[src/rtl/inst_fetch_unit.sv]
// Byte-serial instruction fetch: assembles big-endian words into a prefetch FIFO with valid/ready output.
// First word visible 5 cycles after request start; stops starting words when FIFO plus in-progress word would exceed DEPTH.
module inst_fetch_unit #(
  parameter int          ADDR_W   = 12,
  parameter int          DEPTH    = 4,
  parameter logic [31:0] RESET_PC = 32'h0
) (
  input  logic              clk,
  input  logic              rst,
  output logic              mem_req,
  output logic [ADDR_W-1:0] mem_addr,
  input  logic [7:0]        mem_rdata,
  input  logic              redirect,
  input  logic [31:0]       redirect_pc,
  output logic              inst_valid,
  input  logic              inst_ready,
  output logic [31:0]       inst,
  output logic [31:0]       inst_pc
);

  localparam int PW = $clog2(DEPTH);
  localparam logic [PW+1:0] DEPTH_C = (PW+2)'(DEPTH);
  localparam logic [0:0] S_FETCH = 1'b0;
  localparam logic [0:0] S_WAIT  = 1'b1;

  logic [0:0]    state;
  logic [31:0]   fetch_pc;
  logic [1:0]    k;
  logic          wip;
  logic          rd_pend;
  logic [1:0]    rd_k;
  logic [23:0]   asm_q;
  logic [31:0]   asm_pc;
  logic [31:0]   fifo_dat [DEPTH];
  logic [31:0]   fifo_pc  [DEPTH];
  logic [PW-1:0] rd_ptr;
  logic [PW-1:0] wr_ptr;
  logic [PW:0]   cnt;
  logic [31:0]   hold_inst;
  logic [31:0]   hold_pc;
  logic [31:0]   tgt_pc;
  logic [PW+1:0] used;
  logic          pop;
  logic          push;
  logic          can_start;
  logic          issue;

  always_comb begin
    tgt_pc    = redirect_pc & ~32'h3;
    inst_valid = (cnt != '0);
    pop       = inst_valid && inst_ready && !redirect;
    push      = rd_pend && (rd_k == 2'd3) && !redirect;
    // A word being issued or awaiting its last byte holds a slot; a pop this cycle frees one.
    used      = {1'b0, cnt} + {{(PW+1){1'b0}}, wip} - {{(PW+1){1'b0}}, pop};
    can_start = (used < DEPTH_C);
    issue     = rst && !redirect && (state == S_FETCH) && ((k != 2'd0) || can_start);
    mem_req   = issue;
    mem_addr  = rst ? (fetch_pc[ADDR_W-1:0] + ADDR_W'(k)) : '0;
    wr_ptr    = rd_ptr + cnt[PW-1:0];
    inst      = inst_valid ? fifo_dat[rd_ptr] : hold_inst;
    inst_pc   = inst_valid ? fifo_pc[rd_ptr]  : hold_pc;
  end

  always_ff @(posedge clk) begin
    if (!rst) begin
      state     <= S_FETCH;
      fetch_pc  <= RESET_PC;
      k         <= 2'd0;
      wip       <= 1'b0;
      rd_pend   <= 1'b0;
      rd_k      <= 2'd0;
      asm_q     <= '0;
      asm_pc    <= '0;
      rd_ptr    <= '0;
      cnt       <= '0;
      hold_inst <= '0;
      hold_pc   <= '0;
    end else begin
      rd_pend <= issue;
      rd_k    <= k;
      if (inst_valid) begin
        hold_inst <= inst;
        hold_pc   <= inst_pc;
      end
      if (redirect) begin
        state    <= S_FETCH;
        fetch_pc <= tgt_pc;
        k        <= 2'd0;
        wip      <= 1'b0;
        asm_q    <= '0;
        rd_ptr   <= '0;
        cnt      <= '0;
      end else begin
        if (rd_pend)
          asm_q <= {asm_q[15:0], mem_rdata};
        if (issue) begin
          k <= k + 2'd1;
          if (k == 2'd3)
            fetch_pc <= fetch_pc + 32'd4;
          if (k == 2'd0)
            asm_pc <= fetch_pc;
        end
        if (issue && (k == 2'd0))
          wip <= 1'b1;
        else if (push)
          wip <= 1'b0;
        if (state == S_FETCH) begin
          if ((k == 2'd0) && !can_start)
            state <= S_WAIT;
        end else if (can_start) begin
          state <= S_FETCH;
        end
        if (pop)
          rd_ptr <= rd_ptr + PW'(1);
        cnt <= cnt + {{PW{1'b0}}, push} - {{PW{1'b0}}, pop};
      end
    end
  end

  // Storage needs no reset: entries are only read while counted as occupied.
  always_ff @(posedge clk) begin
    if (rst && push) begin
      fifo_dat[wr_ptr] <= {asm_q, mem_rdata};
      fifo_pc[wr_ptr]  <= asm_pc;
    end
  end

endmodule

[config.mk]
export PLATFORM = ihp-sg13g2
export DESIGN_NAME = inst_fetch_unit
export DESIGN_NICKNAME = d
export VERILOG_FILES = /design/src/rtl/inst_fetch_unit.sv
export SDC_FILE = /design/constraint.sdc
export NUM_CORES = 1
export LEC_CHECK = 0
export BUFFER_PORTS_ARGS = -buffer_cell sg13g2_buf_2
export CORE_ASPECT_RATIO = 1.4
export CORE_UTILIZATION = 35
export CTS_CLUSTER_DIAMETER = 200
export DETAILED_ROUTE_END_ITERATION = 8
export PLACE_DENSITY = 0.49
export SYNTH_ARGS = -nofsm -noshare
export SYNTH_HDL_FRONTEND = slang
export SYNTH_SLANG_ARGS = --single-unit
[constraint.sdc]
create_clock -name clk -period 2.6 [get_ports clk]
set_input_delay 0.78 -clock clk [delete_from_list [all_inputs] [get_ports clk]]
set_output_delay 0.78 -clock clk [all_outputs]
set_load 0.005 [all_outputs]
==> impl_metrics.py, run 1 <==
metrics = {
    "timing": {
        "tns_ns": 0,
        "worst_slew_pin_slew_ns": 0.370,
        "max-slew-margin-rel_pct": 85.2,
        "slew_violations": 0,
        "worst_hold_slack_ns": 0.314,
        "setup_viol_count_final": 0,
        "hold_violations": 0,
        "rsz0062_at_grt": "no",
        "period_share_pct": 91.4,
        "drv_fanout": 0,
        "clock.fmax_mhz": 421,
        "skew_ns": 0.00616,
        "period_needed_ns": 2.38,
    },
    "setup_path": {
        "cp_top_family": "buffers and inverters",
        "worst_path_largest_cell_delay_ns": 0.25,
        "start_kind": "flip-flop",
        "worst-r2r-cell-count": 7,
        "worst-path-buf-inv": 4,
        "worstPathCellList": "or2_1 -> nor2_2 -> inv_2 -> buf_4 -> buf_1 -> mux2_1 -> buf_2",
        "reg2reg_from": "rd_pend",
        "slowest_stage": "dfrbpq_1",
        "arrival_ns": 1.60,
        "endpoint_kind": "output pin",
        "rr_endpoint": "fifo_dat[2][22]",
        "criticalPathCategory": "reg -> out",
        "critPathMaxFanout": 7,
        "r2r_slack_ns": 0.91,
        "worst_ep_required_time_ns": 1.82,
    },
    "global_route": {
        "grt_first_pass_wirelength_um": 95200,
        "grt_max_degree": 9,
        "antenna_found_initial": 0,
        "grt_pass1_vias": 12977,
        "grt_usage_pct": 6.75,
        "overflow": 0,
    },
    "cells_and_area": {
        "final_net_count": 2069,
        "layout.cells.non_filler": 2028,
        "fill_cells": 5634,
        "layout-drive-gt1-share_pct": 11.7,
        "final_cell_mix": "dfrbpq_1, tiehi, mux2_1",
        "antennaDiodeCount": 0,
        "area_growth_pct": 20.0,
    },
    "synthesis": {
        "syn_area_per_cell_um2": 24.0,
        "yosysWarningCount": 1,
        "synth_compound_area_share_pct": 4.57,
        "synth_comb_area_leader": "multiplexers",
        "netlist-cell-type-count": 34,
        "synthXorXnorAreaFrac_pct": 0.634,
        "synth_seq_cells": 410,
        "syn_inst": 1430,
        "synthFlopType": "dfrbpq_1",
        "seq_area_frac_synth_pct": 58.5,
        "syn-cell-area_mm2": 0.0343,
        "synthSimpleGateAreaFrac_pct": 8.14,
        "muxShareOfSynthArea_pct": 23.6,
    },
    "job": {
        "drv_cap": 0,
    },
    "power_and_ir_drop": {
        "ir_drop_v": 0.00482,
        "finalPower_uw": 14500,
        "cellLeakagePower_uw": 3.71,
        "cellPowerDensity_mw_per_mm2": 351,
    },
    "clock_network": {
        "clock-sinks": 410,
        "insertion_delay_ns": 0.29,
        "cts_tree": "done",
        "cts_made_buffers": 61,
        "clock_path_buffers": 3,
        "htreeDepth": 3,
        "clkSlewWorstSetupHoldPaths_ns": 0.03,
        "cts_setup_buffers": 0,
        "clockRootBuffer": "buf_16",
    },
    "route": {
        "post_drt_wl_per_cell_um": 30.7,
        "drt-pass1-iter-count": 4,
        "drc": 0,
        "vias": 11546,
        "vias_per_cell": 5.69,
        "antenna_left": 0,
        "drt_wl_total_um": 62200,
        "drtIter0Drc": 480,
    },
    "worst_hold_path": {
        "holdPathEnd": "fifo_dat[2][1]",
        "holdCritStartpoint": "fifo_dat[2][1]",
        "hold_class": "reg -> reg",
        "min_delay_path_depth": 1,
    },
    "die": {
        "die_w_um": 300,
        "die_y_um": 406,
        "core_area_mm2": 0.0968,
        "dieArea_mm2": 0.122,
        "taps": 0,
        "design.portCount": 122,
        "start_util_pct": 35.5,
        "fp-row-count": 97,
    },
    "placed_design": {
        "placedCellCount": 1962,
        "place.port_buffers": 119,
        "place_hpwl_um": 46600,
        "place.gp.congestion": 0.517,
    },
    "status": {
        "outcome": "complete, no violations",
    },
}
## registers in the layout, summed over array words and instances (netlist names), named ones only
name	cells
asm_pc	30
asm_q	24
cnt	3
fetch_pc	30
fifo_dat	128
fifo_pc	120
hold_inst	32
hold_pc	32
k	2
rd_k	2
rd_pend	1
rd_ptr	2
state	1
wip	1
## stage by stage
step                util (%)  instance area, um2  setup slack [ns]
finish                  42.6               41200             0.224
global route            42.6               41200            0.0376
CTS                     42.6               41200             0.117
detailed placement      39.5               38200             0.231
global placement        39.5               38200             0.278
floorplan                  -               37300             0.363
## synth_stat cells (8+ instances only)
| cell | n | share of area, % |
|---|---|---|
| buf_8 | 16 | 1.1 |
| nand2_1 | 53 | 1.1 |
| dfrbpq_1 | 410 | 59 |
| and2_1 | 91 | 2.4 |
| nand2b_1 | 32 | 0.85 |
| o21ai_1 | 49 | 1.3 |
| buf_1 | 71 | 1.5 |
| buf_4 | 20 | 0.85 |
| a21oi_1 | 95 | 2.5 |
| mux4_1 | 62 | 6.9 |
| buf_2 | 35 | 0.93 |
| nand4_1 | 11 | 0.35 |
| xor2_1 | 8 | 0.34 |
| nor2_1 | 24 | 0.51 |
| nor4_1 | 8 | 0.25 |
| nor3_1 | 9 | 0.24 |
| mux2_1 | 316 | 17 |
| nand3_1 | 52 | 1.4 |
| inv_1 | 10 | 0.16 |
| a22oi_1 | 9 | 0.28 |
## metal layers
layer	global-route usage [%]	wire length (um)	vias up
Metal5	0	0	-
Metal4	0	427	0
Metal3	10.6	26800	65
Metal2	16.9	35000	5199
Metal1	-	-	6282
## worst max path at each step
| stage | slack, ns | endpoint | cells past startpoint | start |
|---|---|---|---|---|
| 2_1_floorplan | 0.36 | mem_req | 6 | inst_ready |
| 3_3_place_gp | 0.28 | fifo_dat[2][22] | 8 | redirect |
| 3_5_place_dp | 0.23 | fifo_dat[2][22] | 8 | redirect |
| 4_1_cts | 0.12 | inst_pc[30] | 7 | cnt[1] |
| 5_1_grt | 0.04 | inst_pc[30] | 7 | cnt[1] |
| 6_report | 0.22 | inst_pc[22] | 7 | cnt[1] |
## worst register-to-register path: stages, from the launching register on
cell and delay, ns:
dfrbpq_1 0.26, nand2b_1 0.12, nor2_1 0.17, nand2_1 0.11, a21oi_1 0.17, buf_1 0.28, buf_2 0.25, mux2_1 0.20
## kinds of logic after synthesis
family	after synthesis
buffers and inverters	152
other	1
multiplexers	378
AND/OR/NAND/NOR	309
AO/OA/AOI/OAI	165
XOR/XNOR	15
flip-flops	410
## repair_timing
item / CTS / global route
setup endpoints to repair: 28 / 0
hold buffers: 0 / 0
resized for setup: 2 / 0
## cell type report
type / count / area [um2] / share of cell area (%)
tie: 410 / 2980 / 7.22
sequential: 410 / 20100 / 48.8
clock buffer: 66 / 2990 / 7.27
timing repair buffer: 265 / 2400 / 5.83
inverter: 10 / 56.2 / 0.137
multi-input combinational: 867 / 12700 / 30.8
## power breakdown
part	internal, uW	switching (uW)
sequential	8600	46.4
combinational	71.1	167
clock	3690	1900
total	12400	2110
No activity file was read; power rests on OpenSTA's default activity.
==> run 2, diff against run 1 <==
Settings changed: MAX_ROUTING_LAYER from default to Metal4.
==> run 2 against run 1 <==
  * Final area stayed put
  * Via count is 0.30% higher
  * Clock power is essentially flat
  * Final cell count unchanged
  * Sequential power is essentially flat
  * Clock-buffer cell count unchanged
  * Non-clock buffer count unchanged
  * Largest cell class unchanged
  * Highest routed layer unchanged
==> impl_metrics.py, run 2 (same netlist as run 1, synthesis figures left out) <==
metrics = {
    "global_route": {
        "antenna_found_initial": 0,
        "grt_max_degree": 9,
        "grt_first_pass_wirelength_um": 95500,
        "overflow": 0,
        "grt_pass1_vias": 13090,
        "grt_usage_pct": 9.29,
    },
    "timing": {
        "slew_violations": 0,
        "clock.fmax_mhz": 422,
        "drv_fanout": 0,
        "setup_viol_count_final": 0,
        "period_share_pct": 91.2,
        "worst_slew_pin_slew_ns": 0.375,
        "hold_violations": 0,
        "skew_ns": 0.00737,
        "period_needed_ns": 2.37,
        "setup_ws_ns": 0.228,
        "tns_ns": 0,
        "rsz0062_at_grt": "no",
        "max-slew-margin-rel_pct": 85.0,
    },
    "placed_design": {
        "place_hpwl_um": 46600,
        "place.port_buffers": 119,
        "pre_cts_ws_ns": 0.231,
        "place.gp.congestion": 0.644,
    },
    "setup_path": {
        "critPathMaxFanout": 8,
        "arrival_ns": 1.59,
        "slowest_stage": "dfrbpq_1",
        "worstPathCellList": "buf_2 -> buf_4 -> mux4_1 -> mux2_1 -> buf_2",
        "criticalPathCategory": "reg -> out",
        "worst_ep_required_time_ns": 1.82,
        "worst-r2r-cell-count": 7,
        "endpoint_kind": "output pin",
        "cp.depth": 5,
        "cp_top_family": "buffers and inverters",
        "worst-path-buf-inv": 3,
        "worst_path_largest_cell_delay_ns": 0.38,
        "crit_top_cell": "buf_2",
        "start_kind": "flip-flop",
    },
    "clock_network": {
        "htreeDepth": 3,
        "clock-sinks": 410,
        "insertion_delay_ns": 0.29,
        "clockRootBuffer": "buf_16",
        "clkSlewWorstSetupHoldPaths_ns": 0.02,
        "cts_made_buffers": 61,
        "clock_path_buffers": 3,
        "cts_tree": "done",
        "hold_buffers": 0,
    },
    "cells_and_area": {
        "layout-drive-gt1-share_pct": 11.7,
        "final_net_count": 2069,
        "area_growth_pct": 20.0,
        "final_cell_mix": "dfrbpq_1, tiehi, mux2_1",
        "fill_cells": 5634,
        "antennaDiodeCount": 0,
        "largest_register_ffs": 128,
        "top_register": "fifo_dat",
        "reg_top3": "fifo_dat: 128 flops, fifo_pc: 120 flops",
    },
    "die": {
        "design.portCount": 122,
        "taps": 0,
        "die_w_um": 300,
        "core_area_mm2": 0.0968,
        "dieArea_mm2": 0.122,
        "start_util_pct": 35.5,
        "fp-row-count": 97,
        "die_y_um": 406,
    },
    "status": {
        "outcome": "complete, no violations",
    },
    "route": {
        "vias": 11581,
        "drt_wl_total_um": 62200,
        "antenna_left": 0,
        "post_drt_wl_per_cell_um": 30.7,
        "drc": 0,
        "vias_per_cell": 5.71,
        "drt-pass1-iter-count": 4,
        "drtIter0Drc": 473,
    },
    "power_and_ir_drop": {
        "cellPowerDensity_mw_per_mm2": 351,
        "ir_drop_v": 0.00482,
        "cellLeakagePower_uw": 3.71,
    },
    "worst_hold_path": {
        "hold_class": "reg -> reg",
        "min_delay_path_depth": 1,
    },
    "job": {
        "drv_cap": 0,
    },
}
-- run 2: cell counts in the layout (fill, tap and decap cells not counted) --
Identical to the previous run, type by type.
-- run 2: path summary, 6_finish.rpt --
| path | slack (ns) | endpoint | from |
|---|---|---|---|
| setup / recovery | 0.23 | inst[14] | flip-flop |
| hold / removal | 0.31 | fifo_dat[1][28] | fifo_dat[1][28] |
| setup reg to reg | 0.91 | fifo_dat[2][22] | rd_pend |
| hold reg to reg | 0.31 | fifo_dat[1][28] | fifo_dat[1][28] |
-- run 2: repair_timing --
action	CTS	global route
setup endpoints to repair	28	0
gates resized for setup	2	0
setup buffers	0	0
-- run 2: worst register-to-register path, stage delays in order, from the launching register on --
cell	delay (ns)
dfrbpq_1	0.26
nand2b_1	0.12
nor2_1	0.17
nand2_1	0.10
a21oi_1	0.18
buf_1	0.29
buf_2	0.25
mux2_1	0.20
-- run 2: routing by layer --
metal / wire [um] / vias to the layer above / GRT usage [%]
Metal3: 26900 / 68 / 10.6
Metal4: 358 / 0 / 0
Metal2: 34900 / 5227 / 16.9
Metal5: 0 / - / -
Metal1: - / 6286 / -
-- run 2: final cells by class --
cell class	instances	area (um2)	share of cell area, %
clock buffers	66	2990	7.27
inverters	10	56.2	0.137
multi-input cells	867	12700	30.8
flip-flops and latches	410	20100	48.8
tie cells	410	2980	7.22
repair buffers	265	2400	5.83
-- run 2: power by group --
| group | internal, uW | switching (uW) | total, uW |
|---|---|---|---|
| sequential | 8600 | 46.6 | 8650 |
| clock | 3690 | 1900 | 5590 |
| combinational | 71.1 | 166 | 238 |
| total | 12400 | 2110 | 14500 |
-- run 2: through the flow --
stage                     util [%]  power, uW  area (um2)  cells  hold slack [ns]
after floorplan                  -       8870       37300   1839            0.287
after global placement        39.5       8950       38200   1962            0.308
after detailed placement      39.5       8950       38200   1962            0.309
after CTS                     42.6      14600       41200   2028            0.318
after global routing          42.6      14800       41200   2028            0.324
final                         42.6      14500       41200   2028            0.314
==> run 3, diff against run 2 <==
Settings changed: ABC_AREA from default to 1, REMOVE_ABC_BUFFERS from default to 1.
==> run 3 against run 2 <==
  * First-iteration DRC count up 27%
  * Wire length up 4.9%
  * Sequential share of layout area down 1.3 points
  * Clock-buffer cell count unchanged
  * Highest routed layer unchanged
==> impl_metrics.py, run 3 <==
metrics = {
    "synthesis": {
        "yosysWarningCount": 1,
        "seq_area_frac_synth_pct": 59.0,
        "synthFlopType": "dfrbpq_1",
        "synth_most_common_cell": "o21ai_1",
        "netlist-cell-type-count": 26,
        "syn_area_per_cell_um2": 15.9,
        "synth_commonest_cells": "o21ai_1, dfrbpq_1, nand2_1",
        "syn-cell-area_mm2": 0.0340,
        "synth_top_area_share_pct": 59.0,
        "synth_seq_cells": 410,
        "synth_top_area_cell": "dfrbpq_1",
        "syn_inst": 2140,
        "synth_area_leaders": "dfrbpq_1, o21ai_1, nand2_1",
    },
    "route": {
        "antenna_left": 0,
        "vias_per_cell": 5.32,
        "drt-pass1-iter-count": 4,
        "drc": 0,
        "drtIter0Drc": 602,
        "drt_wl_total_um": 65300,
        "post_drt_wl_per_cell_um": 22.8,
        "vias": 15204,
    },
    "global_route": {
        "grt_usage_pct": 9.69,
        "grt_first_pass_wirelength_um": 103000,
        "grt_max_degree": 9,
        "grt_pass1_vias": 15797,
        "overflow": 0,
        "antenna_found_initial": 0,
    },
    "setup_path": {
        "crit_top_cell": "inv_1",
        "worst_path_largest_cell_delay_ns": 0.13,
        "worstPathCellList": "buf_2 -> inv_1 -> nor2_1 -> inv_1 -> nor2_1 -> inv_1 -> a21oi_1 -> buf_2",
        "endpoint_kind": "output pin",
        "critPathMaxFanout": 6,
        "worst_ep_required_time_ns": 1.82,
        "cp_top_family": "buffers and inverters",
        "start_kind": "primary input",
        "arrival_ns": 1.64,
        "slowest_stage": "a21oi_1",
        "worst-path-buf-inv": 5,
        "criticalPathCategory": "in -> out",
    },
    "clock_network": {
        "insertion_delay_ns": 0.29,
        "clock-sinks": 410,
        "cts_setup_buffers": 0,
        "cts_made_buffers": 61,
        "htreeDepth": 3,
        "clockRootBuffer": "buf_16",
        "cts_tree": "done",
        "clock_path_buffers": 3,
        "clkSlewWorstSetupHoldPaths_ns": 0.02,
    },
    "cells_and_area": {
        "final_net_count": 2898,
        "reg_top3": "fifo_dat: 128 flops, fifo_pc: 120 flops",
        "area_growth_pct": 24.3,
        "top_register": "fifo_dat",
        "final_cell_mix": "o21ai_1, dfrbpq_1, tiehi",
        "layout-drive-gt1-share_pct": 9.28,
        "final_common_cell": "o21ai_1",
        "postLayoutCellArea_mm2": 0.0423,
        "largest_register_ffs": 128,
        "antennaDiodeCount": 0,
    },
    "timing": {
        "rsz0062_at_grt": "no",
        "hold_violations": 0,
        "slew_violations": 0,
        "skew_ns": 0.0111,
        "period_share_pct": 92.9,
        "setup_viol_count_final": 0,
        "worst_slew_pin_slew_ns": 0.257,
        "period_needed_ns": 2.42,
        "clock.fmax_mhz": 414,
        "drv_fanout": 0,
        "max-slew-margin-rel_pct": 89.7,
    },
    "die": {
        "die_y_um": 404,
        "design.portCount": 122,
        "die_w_um": 299,
        "fp-row-count": 97,
        "core_area_mm2": 0.0964,
        "start_util_pct": 35.3,
        "dieArea_mm2": 0.121,
        "taps": 0,
    },
    "power_and_ir_drop": {
        "cellPowerDensity_mw_per_mm2": 344,
        "finalPower_uw": 14600,
        "ir_drop_v": 0.00481,
        "cellLeakagePower_uw": 3.55,
    },
    "placed_design": {
        "place.gp.congestion": 0.606,
        "placed_area_mm2": 0.0393,
        "place_hpwl_um": 50600,
        "place.port_buffers": 119,
    },
    "status": {
        "outcome": "complete, no violations",
    },
    "job": {
        "drv_cap": 0,
    },
    "worst_hold_path": {
        "hold_class": "reg -> reg",
    },
}
==> run 3: final timing paths <==
path	start	end	slack, ns	cells after the start
worst max register to register	fetch_pc[4]	fetch_pc[29]	0.34	16
worst min register to register	hold_pc[0]	hold_pc[0]	0.28	2
worst min-delay path	hold_pc[0]	hold_pc[0]	0.28	2
worst max-delay path	rst	mem_req	0.18	8
==> run 3: repair_timing <==
item                       4_1_cts  5_1_grt
setup endpoints to repair        0       47
resized for setup                0       13
hold buffers                     0        0
==> run 3: layout make-up <==
class | instances | area (um2)
fill | 6010 | 54100
sequential | 410 | 20100
multi-input combinational | 1385 | 11700
timing repair buffer | 399 | 3500
clock buffer | 66 | 2990
tie | 410 | 2980
inverter | 187 | 1030
==> run 3: per-layer routing <==
layer	track usage [%]	share of wire [%]	up-vias	wire length [um]
Metal1	-	-	8417	-
Metal2	17.7	56	6683	36500
Metal3	11.1	43	104	28200
Metal4	0.00349	0.88	0	572
Metal5	-	0	-	0
==> run 3: power by group <==
part | internal, uW | switching, uW
clock network | 3690 | 1910
registers | 8630 | 25.0
logic | 72.6 | 224
total | 12400 | 2160
==> run 3: worst min-delay path: stages, from the launching register on <==
cell and delay, ns:
dfrbpq_1 0.16, inv_1 0.04, nor3_1 0.04
==> run 3: cells by family (layout without fill, tap and decap cells) <==
logic type	count (synthesis)	after routing	synth area share (%)
buffers and inverters	344	652	6.53
and+or+nand+nor	698	698	15.8
AOI/OAI and AO/OA	677	677	18.2
DFF	410	410	59.0
xor gates and xnor gates	10	10	0.427
other	1	410	0.0213
==> run 3: stage by stage <==
stage          TNS (ns)  hold WS [ns]  worst slack (ns)  cells  util (%)
3_5_place_dp          0         0.271            0.0374   2791      40.7
4_1_cts               0         0.280          0.000263   2857      43.8
2_1_floorplan   -618.82         0.259             -1.92   2392         -
6_report              0         0.278             0.183   2857      43.9
3_3_place_gp          0         0.269            0.0610   2791      40.7
5_1_grt               0         0.296           0.00962   2857      43.9
